### src/rtl/bin_to_bcd_seq_pkg.sv
// bin_to_bcd_seq_pkg: shared FSM states and constants for the sequential binary-to-BCD converter
package bin_to_bcd_seq_pkg;
  typedef enum logic [1:0] {IDLE, ADJ, SHIFT, DONE} state_t;
  localparam int BCD_DIGITS = 4;
  localparam int BCD_W = BCD_DIGITS * 4;
  localparam int unsigned MAX_VALUE = 9999;
  localparam logic [3:0] ADJ_THRESHOLD = 4'd5;
  localparam logic [3:0] ADJ_ADD = 4'd3;
endpackage

### src/rtl/bin_to_bcd_seq_add3.sv
// add3_nibble: combinational BCD corrector, adds 3 when the nibble is 5 or more
//   i_nib  in  4  scratch nibble
//   o_nib  out 4  corrected nibble (max 12, never carries)
module add3_nibble
  import bin_to_bcd_seq_pkg::*;
(
  input  logic [3:0] i_nib,
  output logic [3:0] o_nib
);
  assign o_nib = (i_nib >= ADJ_THRESHOLD) ? i_nib + ADJ_ADD : i_nib;
endmodule

### src/rtl/bin_to_bcd_seq.sv
// bin_to_bcd_seq: sequential shift-and-add-3 binary-to-BCD converter with 9999 saturation
//   i_clk    in   1       system clock
//   i_rst    in   1       synchronous active-high reset
//   i_start  in   1       conversion request, sampled only in IDLE
//   i_din    in   DATA_W  unsigned value captured with an accepted start
//   o_busy   out  1       conversion in progress
//   o_done   out  1       one-cycle pulse when new digits are valid
//   o_ovf    out  1       last captured value exceeded 9999
//   o_uni/o_dec/o_cen/o_mil out 4 each  BCD digits, held between conversions
module bin_to_bcd_seq
  import bin_to_bcd_seq_pkg::*;
#(
  parameter int DATA_W = 14
) (
  input  logic              i_clk,
  input  logic              i_rst,
  input  logic              i_start,
  input  logic [DATA_W-1:0] i_din,
  output logic              o_busy,
  output logic              o_done,
  output logic              o_ovf,
  output logic [3:0]        o_uni,
  output logic [3:0]        o_dec,
  output logic [3:0]        o_cen,
  output logic [3:0]        o_mil
);
  localparam int CW = $clog2(DATA_W + 1);
  state_t            r_state, w_state_n;
  logic [DATA_W-1:0] r_bin, w_bin_n;
  logic [BCD_W-1:0]  r_bcd, w_bcd_n, w_adj;
  logic [BCD_W-1:0]  r_dig, w_dig_n;
  logic [CW-1:0]     r_cnt, w_cnt_n;
  logic              r_ovf_lat, w_ovf_lat_n;
  logic              r_busy, w_busy_n;
  logic              r_done, w_done_n;
  logic              r_ovf, w_ovf_n;
  for (genvar g = 0; g < BCD_DIGITS; g++) begin : g_adj
    add3_nibble u_add3 (.i_nib(r_bcd[4*g +: 4]), .o_nib(w_adj[4*g +: 4]));
  end
  always_comb begin
    w_state_n   = r_state;
    w_bin_n     = r_bin;
    w_bcd_n     = r_bcd;
    w_dig_n     = r_dig;
    w_cnt_n     = r_cnt;
    w_ovf_lat_n = r_ovf_lat;
    w_busy_n    = r_busy;
    w_ovf_n     = r_ovf;
    w_done_n    = 1'b0;
    case (r_state)
      IDLE: if (i_start) begin
        w_bin_n     = i_din;
        w_bcd_n     = '0;
        w_cnt_n     = '0;
        w_ovf_lat_n = 32'(i_din) > MAX_VALUE;
        w_busy_n    = 1'b1;
        w_state_n   = ADJ;
      end
      ADJ: begin
        w_bcd_n   = w_adj;
        w_state_n = SHIFT;
      end
      SHIFT: begin
        w_bcd_n   = {r_bcd[BCD_W-2:0], r_bin[DATA_W-1]};
        w_bin_n   = r_bin << 1;
        w_cnt_n   = r_cnt + CW'(1);
        w_state_n = (w_cnt_n == CW'(DATA_W)) ? DONE : ADJ;
      end
      DONE: begin
        // Scratch may hold a wrapped 5th digit for values above 9999; saturate instead
        w_dig_n   = r_ovf_lat ? {BCD_DIGITS{4'd9}} : r_bcd;
        w_ovf_n   = r_ovf_lat;
        w_done_n  = 1'b1;
        w_busy_n  = 1'b0;
        w_state_n = IDLE;
      end
      default: w_state_n = IDLE;
    endcase
  end
  always_ff @(posedge i_clk) begin
    if (i_rst) begin
      r_state   <= IDLE;
      r_bin     <= '0;
      r_bcd     <= '0;
      r_dig     <= '0;
      r_cnt     <= '0;
      r_ovf_lat <= 1'b0;
      r_busy    <= 1'b0;
      r_done    <= 1'b0;
      r_ovf     <= 1'b0;
    end else begin
      r_state   <= w_state_n;
      r_bin     <= w_bin_n;
      r_bcd     <= w_bcd_n;
      r_dig     <= w_dig_n;
      r_cnt     <= w_cnt_n;
      r_ovf_lat <= w_ovf_lat_n;
      r_busy    <= w_busy_n;
      r_done    <= w_done_n;
      r_ovf     <= w_ovf_n;
    end
  end
  assign o_busy = r_busy;
  assign o_done = r_done;
  assign o_ovf  = r_ovf;
  assign o_mil  = r_dig[15:12];
  assign o_cen  = r_dig[11:8];
  assign o_dec  = r_dig[7:4];
  assign o_uni  = r_dig[3:0];
endmodule

### config.mk
export PLATFORM = ihp-sg13g2
export DESIGN_NAME = bin_to_bcd_seq
export DESIGN_NICKNAME = d
export VERILOG_FILES = /design/src/rtl/bin_to_bcd_seq_pkg.sv /design/src/rtl/bin_to_bcd_seq_add3.sv /design/src/rtl/bin_to_bcd_seq.sv
export SDC_FILE = /design/constraint.sdc
export NUM_CORES = 1
export LEC_CHECK = 0
export BUFFER_PORTS_ARGS = -buffer_cell sg13g2_buf_2
export CAP_MARGIN = 40
export CORE_MARGIN = 30
export CORE_UTILIZATION = 40
export CTS_BUF_LIST = sg13g2_buf_8
export CTS_CLUSTER_DIAMETER = 120
export CTS_CLUSTER_SIZE = 4
export DETAILED_ROUTE_END_ITERATION = 7
export PLACE_DENSITY_LB_ADDON = 0.3
export SLEW_MARGIN = 20
export SYNTH_ARGS = -nofsm -noshare
export SYNTH_HDL_FRONTEND = slang
export SYNTH_HIERARCHICAL = 1
export SYNTH_SLANG_ARGS = --single-unit
export TNS_END_PERCENT = 30
### constraint.sdc
create_clock -name i_clk -period 0.9 [get_ports i_clk]
set_clock_uncertainty 0.1 [all_clocks]
set_input_delay 0.09 -clock i_clk [delete_from_list [all_inputs] [get_ports i_clk]]
set_output_delay 0.09 -clock i_clk [all_outputs]
set_load 0.01 [all_outputs]
### ihp-sg13g2_excerpts/config.mk
# Excerpt of ihp-sg13g2/config.mk
# The design's config.mk overrides what is set with ?=.
export DONT_USE_CELLS += \
sg13g2_lgcp_1 \
sg13g2_sighold \
sg13g2_slgcp_1 \
sg13g2_dfrbp_2
export IO_PLACER_V ?= Metal2
export IO_PLACER_H ?= Metal3
export MIN_ROUTING_LAYER    ?= Metal2
export MAX_ROUTING_LAYER    ?= Metal5
### ihp-sg13g2_excerpts/tech.lef
# Excerpt of ihp-sg13g2/lef/sg13g2_tech.lef
LAYER Metal2
  TYPE ROUTING ;
  DIRECTION VERTICAL ;
  PITCH 0.48 ;
  WIDTH 0.20 ;
END Metal2
LAYER Metal3
  TYPE ROUTING ;
  DIRECTION HORIZONTAL ;
  PITCH 0.42 ;
  WIDTH 0.20 ;
END Metal3
LAYER Metal4
  TYPE ROUTING ;
  DIRECTION VERTICAL ;
  PITCH 0.48 ;
  WIDTH 0.20 ;
END Metal4
LAYER Metal5
  TYPE ROUTING ;
  DIRECTION HORIZONTAL ;
  PITCH 0.42 ;
  WIDTH 0.20 ;
END Metal5
# Excerpt of ihp-sg13g2/lef/sg13g2_stdcell.lef
SITE CoreSite
  CLASS CORE ;
  SIZE 0.48 BY 3.78 ;
END CoreSite
### ihp-sg13g2_excerpts/setRC.tcl
# Excerpt of ihp-sg13g2/setRC.tcl
# kohm/um and pF/um, for estimates until the routed wires are extracted.
set_layer_rc -layer Metal2 -resistance 2.53519E-03 -capacitance 1.69121E-04
set_layer_rc -layer Metal3 -resistance 1.54329E-03 -capacitance 1.82832E-04
set_layer_rc -layer Metal4 -resistance 6.31424E-04 -capacitance 1.66454E-04
set_layer_rc -layer Metal5 -resistance 6.84051E-04 -capacitance 8.57431E-05
set_wire_rc -signal -resistance 2.07259E-03 -capacitance 1.73072E-04
set_wire_rc -clock -resistance 2.48603E-03 -capacitance 1.44812E-04
### ihp-sg13g2_excerpts/cells.lib
/* Excerpt of the cell library that the flow read, with its values unchanged. It holds, for a
   selection of cell families, the type with the most instances after synthesis. It also covers part
   of the worst setup path after layout. Delay tables are given for some arcs of that path. The
   other tables are samples, cut to their first index points. Everything else is left out. */
/* ihp-sg13g2/lib/sg13g2_stdcell_typ_1p20V_25C.lib */
library (sg13g2_stdcell_typ_1p20V_25C) {
  delay_model : table_lookup;
  capacitive_load_unit (1,pf);
  leakage_power_unit : "1pW";
  time_unit : "1ns";
  voltage_unit : "1V";
  nom_temperature : 25;
  nom_voltage : 1.2;
  operating_conditions (sg13g2_stdcell_typ_1p20V_25C) {
    process : 1;
    temperature : 25;
    voltage : 1.2;
  }
  lu_table_template (TIMING_DELAY_7x7ds1) {
    variable_1 : input_net_transition;
    variable_2 : total_output_net_capacitance;
  }
  power_lut_template (passive_POWER_7x1ds1) {
    variable_1 : input_transition_time;
  }
  cell (sg13g2_a21oi_1) {
    area : 9.072;
    cell_leakage_power : 114.477;
    pin (Y) {
      direction : "output";
      function : "!((A1*A2)+B1)";
      max_capacitance : 0.3;
    }
    pin (A1) {
      direction : "input";
      capacitance : 0.00301392;
      rise_capacitance : 0.00298592;
      fall_capacitance : 0.00304192;
    }
    pin (A2) {
      direction : "input";
      capacitance : 0.00304949;
      rise_capacitance : 0.00309582;
      fall_capacitance : 0.00300316;
    }
    pin (B1) {
      direction : "input";
      capacitance : 0.00287829;
      rise_capacitance : 0.0029488;
      fall_capacitance : 0.00280779;
    }
  }
  cell (sg13g2_and2_2) {
    area : 10.8864;
    pin (X) {
      direction : "output";
      function : "(A*B)";
      max_capacitance : 0.6;
      timing () {
        related_pin : "B";
        timing_sense : positive_unate;
        timing_type : combinational;
        cell_fall (TIMING_DELAY_7x7ds1) {
          index_1 ("0.0186, 0.0966, 0.174, 0.3294, 0.6408, 1.263, 2.5074");
          index_2 ("0.001, 0.0468, 0.078, 0.1296, 0.216, 0.36, 0.6");
          values ( \
            "0.074497, 0.139171, 0.174708, 0.232381, 0.328443, 0.488032, 0.753832", \
            "0.114146, 0.179688, 0.215261, 0.273043, 0.369015, 0.528655, 0.794549", \
            "0.142229, 0.209803, 0.245501, 0.303353, 0.399345, 0.559058, 0.824932", \
            "0.18397, 0.255724, 0.29167, 0.349391, 0.445371, 0.605014, 0.870596", \
            "0.242549, 0.323511, 0.359714, 0.41697, 0.512888, 0.672195, 0.937362", \
            "0.315957, 0.410957, 0.44954, 0.508176, 0.602222, 0.761617, 1.02617", \
            "0.411332, 0.526276, 0.568827, 0.629233, 0.725502, 0.883789, 1.14748" \
          );
        }
      }
    }
    pin (A) {
      direction : "input";
      capacitance : 0.00253864;
      rise_capacitance : 0.00254264;
      fall_capacitance : 0.00253463;
    }
    pin (B) {
      direction : "input";
      capacitance : 0.00255322;
      rise_capacitance : 0.00261141;
      fall_capacitance : 0.00249503;
    }
  }
  cell (sg13g2_dfrbpq_1) {
    area : 48.9888;
    cell_leakage_power : 510.516;
    pin (Q) {
      direction : "output";
      function : "IQ";
      max_capacitance : 0.3;
    }
    pin (CLK) {
      direction : "input";
      capacitance : 0.00276968;
      rise_capacitance : 0.00296935;
      fall_capacitance : 0.00253673;
      internal_power () {
        rise_power (passive_POWER_7x1ds1) {
          index_1 ("0.0186, 0.0966, 0.174");
          values ( \
            "0.0110468, 0.0106605, 0.0106869" \
          );
        }
      }
    }
    pin (D) {
      direction : "input";
      capacitance : 0.00141962;
      rise_capacitance : 0.00140953;
      fall_capacitance : 0.00142972;
    }
    pin (RESET_B) {
      direction : "input";
      capacitance : 0.00508666;
      rise_capacitance : 0.00509659;
      fall_capacitance : 0.00507838;
    }
    ff (IQ,IQN) {
      clear : "RESET_B'";
      clocked_on : "CLK";
      next_state : "D";
    }
  }
  cell (sg13g2_dfrbpq_2) {
    area : 50.8032;
    pin (Q) {
      direction : "output";
      function : "IQ";
      max_capacitance : 0.6;
      timing () {
        related_pin : "CLK";
        timing_sense : non_unate;
        timing_type : rising_edge;
        cell_fall (TIMING_DELAY_7x7ds1) {
          index_1 ("0.0186, 0.0966, 0.174, 0.3294, 0.6408, 1.263, 2.5074");
          index_2 ("0.001, 0.0468, 0.078, 0.1296, 0.216, 0.36, 0.6");
          values ( \
            "0.166796, 0.229169, 0.264228, 0.321604, 0.417295, 0.576601, 0.841756", \
            "0.204373, 0.266674, 0.301771, 0.359087, 0.454836, 0.614001, 0.879566", \
            "0.229688, 0.291984, 0.327085, 0.384473, 0.480137, 0.639458, 0.904642", \
            "0.266348, 0.328652, 0.363775, 0.42114, 0.516847, 0.676008, 0.941281", \
            "0.317347, 0.379652, 0.414753, 0.472102, 0.567793, 0.727, 0.992259", \
            "0.386113, 0.448498, 0.483598, 0.540978, 0.636648, 0.795895, 1.06114", \
            "0.47277, 0.535037, 0.570129, 0.627507, 0.723248, 0.882508, 1.14765" \
          );
        }
      }
    }
    pin (CLK) {
      direction : "input";
      capacitance : 0.00277906;
      rise_capacitance : 0.00297907;
      fall_capacitance : 0.00254571;
    }
    pin (D) {
      direction : "input";
      capacitance : 0.00142328;
      rise_capacitance : 0.00141333;
      fall_capacitance : 0.00143324;
    }
    pin (RESET_B) {
      direction : "input";
      capacitance : 0.00513072;
      rise_capacitance : 0.00514108;
      fall_capacitance : 0.00512209;
    }
    ff (IQ,IQN) {
      clear : "RESET_B'";
      clocked_on : "CLK";
      next_state : "D";
    }
  }
  cell (sg13g2_nand2_1) {
    area : 7.2576;
    cell_leakage_power : 81.2456;
    pin (Y) {
      direction : "output";
      function : "!(A*B)";
      max_capacitance : 0.3;
    }
    pin (A) {
      direction : "input";
      capacitance : 0.00288593;
      rise_capacitance : 0.00292764;
      fall_capacitance : 0.00284422;
    }
    pin (B) {
      direction : "input";
      capacitance : 0.00297812;
      rise_capacitance : 0.00309603;
      fall_capacitance : 0.0028602;
    }
  }
  cell (sg13g2_nor2_1) {
    area : 7.2576;
    cell_leakage_power : 82.9235;
    pin (Y) {
      direction : "output";
      function : "!(A+B)";
      max_capacitance : 0.3;
    }
    pin (A) {
      direction : "input";
      capacitance : 0.00304068;
      rise_capacitance : 0.00301218;
      fall_capacitance : 0.00306918;
    }
    pin (B) {
      direction : "input";
      capacitance : 0.00291906;
      rise_capacitance : 0.00299277;
      fall_capacitance : 0.00284534;
    }
  }
  cell (sg13g2_o21ai_1) {
    area : 9.072;
    cell_leakage_power : 126.64;
    pin (Y) {
      direction : "output";
      function : "!((A1+A2)*B1)";
      max_capacitance : 0.3;
      timing () {
        related_pin : "A2";
        timing_sense : negative_unate;
        timing_type : combinational;
        cell_fall (TIMING_DELAY_7x7ds1) {
          index_1 ("0.0186, 0.0966, 0.174, 0.3294, 0.6408, 1.263, 2.5074");
          index_2 ("0.001, 0.0234, 0.039, 0.0648, 0.108, 0.18, 0.3");
          values ( \
            "0.0393224, 0.133673, 0.19786, 0.304057, 0.481726, 0.777599, 1.27088", \
            "0.0625656, 0.168741, 0.233757, 0.340186, 0.518086, 0.81456, 1.30742", \
            "0.0752713, 0.197652, 0.26575, 0.373535, 0.551716, 0.848064, 1.34173", \
            "0.0903018, 0.244209, 0.320506, 0.435625, 0.617644, 0.914489, 1.40805", \
            "0.105905, 0.314431, 0.408094, 0.540585, 0.739224, 1.04678, 1.54334", \
            "0.119384, 0.412472, 0.536391, 0.703169, 0.938571, 1.28172, 1.80436", \
            "0.127418, 0.532428, 0.707497, 0.935265, 1.23622, 1.65535, 2.25106" \
          );
        }
      }
    }
    pin (A1) {
      direction : "input";
      capacitance : 0.00337155;
      rise_capacitance : 0.00346418;
      fall_capacitance : 0.00327892;
    }
    pin (A2) {
      direction : "input";
      capacitance : 0.0033406;
      rise_capacitance : 0.00352754;
      fall_capacitance : 0.00315366;
    }
    pin (B1) {
      direction : "input";
      capacitance : 0.00320963;
      rise_capacitance : 0.00329962;
      fall_capacitance : 0.00311964;
    }
  }
}
=== Use of the excerpt's cells after synthesis ===
{| class="wikitable"
|+ Cells by type
! library cell !! count !! area of all instances (um^2)
|-
| dfrbpq_1 || 56 || 2743.4
|-
| a21oi_1 || 56 || 508.0
|-
| o21ai_1 || 52 || 471.7
|-
| nor2_1 || 31 || 225.0
|-
| nand2_1 || 24 || 174.2
|-
| other types (24) || 153 || 1658.1
|-
| all cells || 372 || 5780.5
|}

=== Worst setup path after layout, arc by arc ===
Extracted parasitics: loads include the wires, and delays are computed at the effective capacitance, not at the whole load.

* Path kind: register to register
* Launch clock arrival: 0.1728 ns

{| class="wikitable"
|+ Arc by arc
! library cell !! arc !! transitions !! wire delay to the input (ns) !! input slew (ns) !! load (pF) !! cell delay (ns)
|-
| dfrbpq_2 || CLK -> Q || rise -> fall || 0.0000 || 0.0304 || 0.0296 || 0.2112
|-
| and2_2 || B -> X || fall -> fall || 0.0002 || 0.0578 || 0.0337 || 0.1405
|-
| a21oi_2 || B1 -> Y || fall -> rise || 0.0002 || 0.0666 || 0.0186 || 0.1108
|-
| buf_8 || A -> X || rise -> rise || 0.0002 || 0.1038 || 0.0422 || 0.1121
|-
| o21ai_1 || A2 -> Y || rise -> fall || 0.0005 || 0.0365 || 0.0059 || 0.0657
|-
| a21oi_1 || B1 -> Y || fall -> rise || 0.0001 || 0.0543 || 0.0075 || 0.0963
|}

* Data arrival time: 0.9107 ns
* Required time: 0.8408 ns
* Path slack: -0.0698 ns

==> impl_metrics.yaml <==
status:
  status: "finished, violations left"
  violations: "negative setup slack"
logic_synthesis:
  ys_ff_latch: 56
  synth_area_leaders: "dfrbpq_1 (47%), a21oi_1 (8.8%), o21ai_1 (8.2%)"
  synth_comb_area_leader: "simple AND/OR/NAND/NOR gates"
  netlist_instances: 372
  ys.flop_type: "dfrbpq_1"
  yosysSeqAreaShare_pct: 47.5
  synth-compound-area-share_pct: 19.4
  yosys.area.top_type_share_pct: 47.5
  ys_top_cells_by_count: "a21oi_1 (56), dfrbpq_1 (56), o21ai_1 (52)"
  yosys.area_share.simple_pct: 22.9
  synth_top_area_cell: "dfrbpq_1"
  ys.warnings.count: 7
  yosysUniqueCellTypes: 29
  synthXorXnorAreaFrac_pct: 1.00
  synthMuxAreaShare_pct: 3.26
  avgSynthCellArea_um2: 15.5
  syn_area_um2: 5780
timing:
  rsz0062_at_grt: "true"
  clock.fmax_mhz: 1030
  hold_ws_ps: 78.6
  fin_crit_sh_pct: 108
  drv_fanout: 0
  hold_violations: 0
  worst_pin_slew_ps: 177
  setup-violations-final: 41
  slew_violations: 0
  fin_tns_setup_ps: -1310
  finalCriticalPeriod_ps: 970
  layout_setup_ws_ps: -69.8
  timing.slew.headroom_pct: 93.0
power_and_ir_drop:
  peakVddDrop_mv: 14.0
  power.leakage_nw: 442
  power.density_nw_per_um2: 756
critical_path:
  start_kind: "register"
  crit_required_ps: 840
  crit_buf_inv: 1
  startpoint: "r_state[1]"
  crit_chain: "and2_2 > a21oi_2 > buf_8 > o21ai_1 > a21oi_1"
  worst-setup-path-type: "register to register"
  r2r_slack_ps: -70
  crit_path_top_delay_cell: "dfrbpq_2"
  r2r_start: "r_state[1]"
  cp_data_arrival_time_ps: 910
  r2r_cells: 5
  crit_path_max_fanout: 8
  crit_path_max_incr_delay_ps: 210
  timing.rr.end: "r_bcd[2]"
  cp-end-kind: "register"
  critical_path.top_delay_family: "compound AO/OA/AOI/OAI gates"
grt:
  grt_overflow: 0
  antenna_found_initial: 0
  grtUsageTotal_pct: 4.64
  grt_first_pass_wirelength_um: 18200
  grt_pass1_vias: 3054
  grt_start_max_net_pins: 9
clocking:
  clk_pin_slew_worst_paths_ps: 30
  cts_buffers: 9
  cts_tree: "done"
  clk_path_buf_depth: 2
  clockRootBuffer: "buf_8"
  cts_sinks: 56
  clk_latency_ps: 180
  h-tree-depth: 3
placement:
  dp_hpwl_um: 8460
  io_buffers: 35
  place_area_um2: 6970
  gp_congestion: 0.515
routing:
  drt_drc_violations_left: 0
  wirelength_um: 11300
  drt_iter0_drc: 203
  vias: 3058
  drt-vias-per-instance: 5.61
  drt-wirelength-per-cell_um: 20.7
  ant_nets: 0
  first_pass_iters: 4
min_path:
  min_path_type: "input port to register"
  hold_start: "i_din[0]"
  hold_depth: 5
  hold_end: "r_bin[0]"
die:
  core_um2: 14000
  die_w_um: 180
  die_y_um: 180
  pin_count: 36
  num_rows: 31
  start_util_pct: 41.3
  taps: 0
  dieArea_um2: 32500
layout:
  layout-drive-gt1-share_pct: 18.7
  num_antenna_cells: 0
  fin_area_um2: 7600
  fillCellCount: 801
  synthToLayoutAreaGrowth_pct: 31.4
  nets: 564
flow_run:
  cap_violations: 0
## worst reg2reg max path: stages (launching register included)
cell and delay [ps]:
dfrbpq_2 210, and2_2 140, a21oi_2 110, buf_8 110, o21ai_1 70, a21oi_1 100
## report_power, final
part	switching, W	total, W	internal [W]
combinational	0.000357	0.000768	0.000410
clock	0.000602	0.00134	0.000737
sequential	0.0000970	0.00364	0.00354
total	0.00106	0.00574	0.00469
## per-layer routing
metal	vias to the layer above	GRT usage, %	routed length, um
Metal3	61	7.68	5190
Metal1	1622	-	-
Metal2	1375	11.3	5840
Metal4	0	0	231
Metal5	-	0	0
## repair_timing
action,in CTS,in global routing
setup buffers,3,1
hold endpoints to repair,12,0
hold buffers,12,0
setup endpoints to repair,53,54
resized for setup,20,19
pin swaps,6,7
## flip-flops by register name (all words and copies together), names as in the netlist
| name | flops |
|---|---|
| r_ovf_lat | 1 |
| r_dig | 16 |
| o_busy | 1 |
| o_done | 1 |
| o_ovf | 1 |
| r_bin | 14 |
| r_cnt | 4 |
| r_bcd | 16 |
| r_state | 2 |
## cell families (layout without fill, tap and decap cells)
group,count (synthesis),after routing
AOI/OAI and AO/OA,120,120
xor gates and xnor gates,4,4
buffers and inverters,36,154
DFF,56,56
muxes,10,10
other,1,56
and+or+nand+nor,145,145
## cell usage in the layout, fill, tap and decap left out, types with 5 or more instances in the layout
master / netlist / routed
nor3_1: 17 / 17
dfrbpq_1: 56 / 53
nor2_1: 31 / 27
nand3b_1: 9 / 9
buf_2: 6 / 49
mux2_1: 6 / 6
a21oi_1: 56 / 53
buf_4: 4 / 6
a21o_1: 5 / 5
buf_8: 3 / 22
dlygate4sd3_1: 0 / 12
a22oi_1: 6 / 6
nand2b_1: 8 / 7
inv_1: 7 / 5
tiehi: 1 / 56
nand2_1: 24 / 24
o21ai_1: 52 / 52
nor2b_1: 26 / 26
or3_1: 16 / 16
buf_1: 16 / 58
or2_2: 4 / 5
## area by class of cell
| class | instances | area, um^2 | share of cell area (%) |
|---|---|---|---|
| Multi-Input combinational cell | 279 | 2730 | 36.0 |
| Inverter | 7 | 41.7 | 0.549 |
| Tie cell | 56 | 406 | 5.35 |
| Clock buffer | 9 | 212 | 2.79 |
| Sequential cell | 56 | 2750 | 36.2 |
| Timing Repair Buffer | 138 | 1460 | 19.2 |
## metrics by stage
stage               std cells  setup slack (ps)  total power (W)  util (%)
global placement          520             -97.3          0.00432      49.8
finish                    545             -69.8          0.00574      54.2
floorplan                 427             -86.8          0.00410         -
CTS                       544             -79.2          0.00573      53.3
detailed placement        520              -139          0.00434      49.8
global route              545              -121          0.00594      54.2
## how the worst max path moves through the flow
stage               cells after the start   endpoint
floorplan                               7  r_bcd[11]
global placement                        5   r_bcd[6]
detailed placement                      5   r_bcd[4]
CTS                                     6   r_bcd[2]
global route                            6   r_bin[1]
finish                                  5   r_bcd[2]
(Power assumes the default switching activity.)
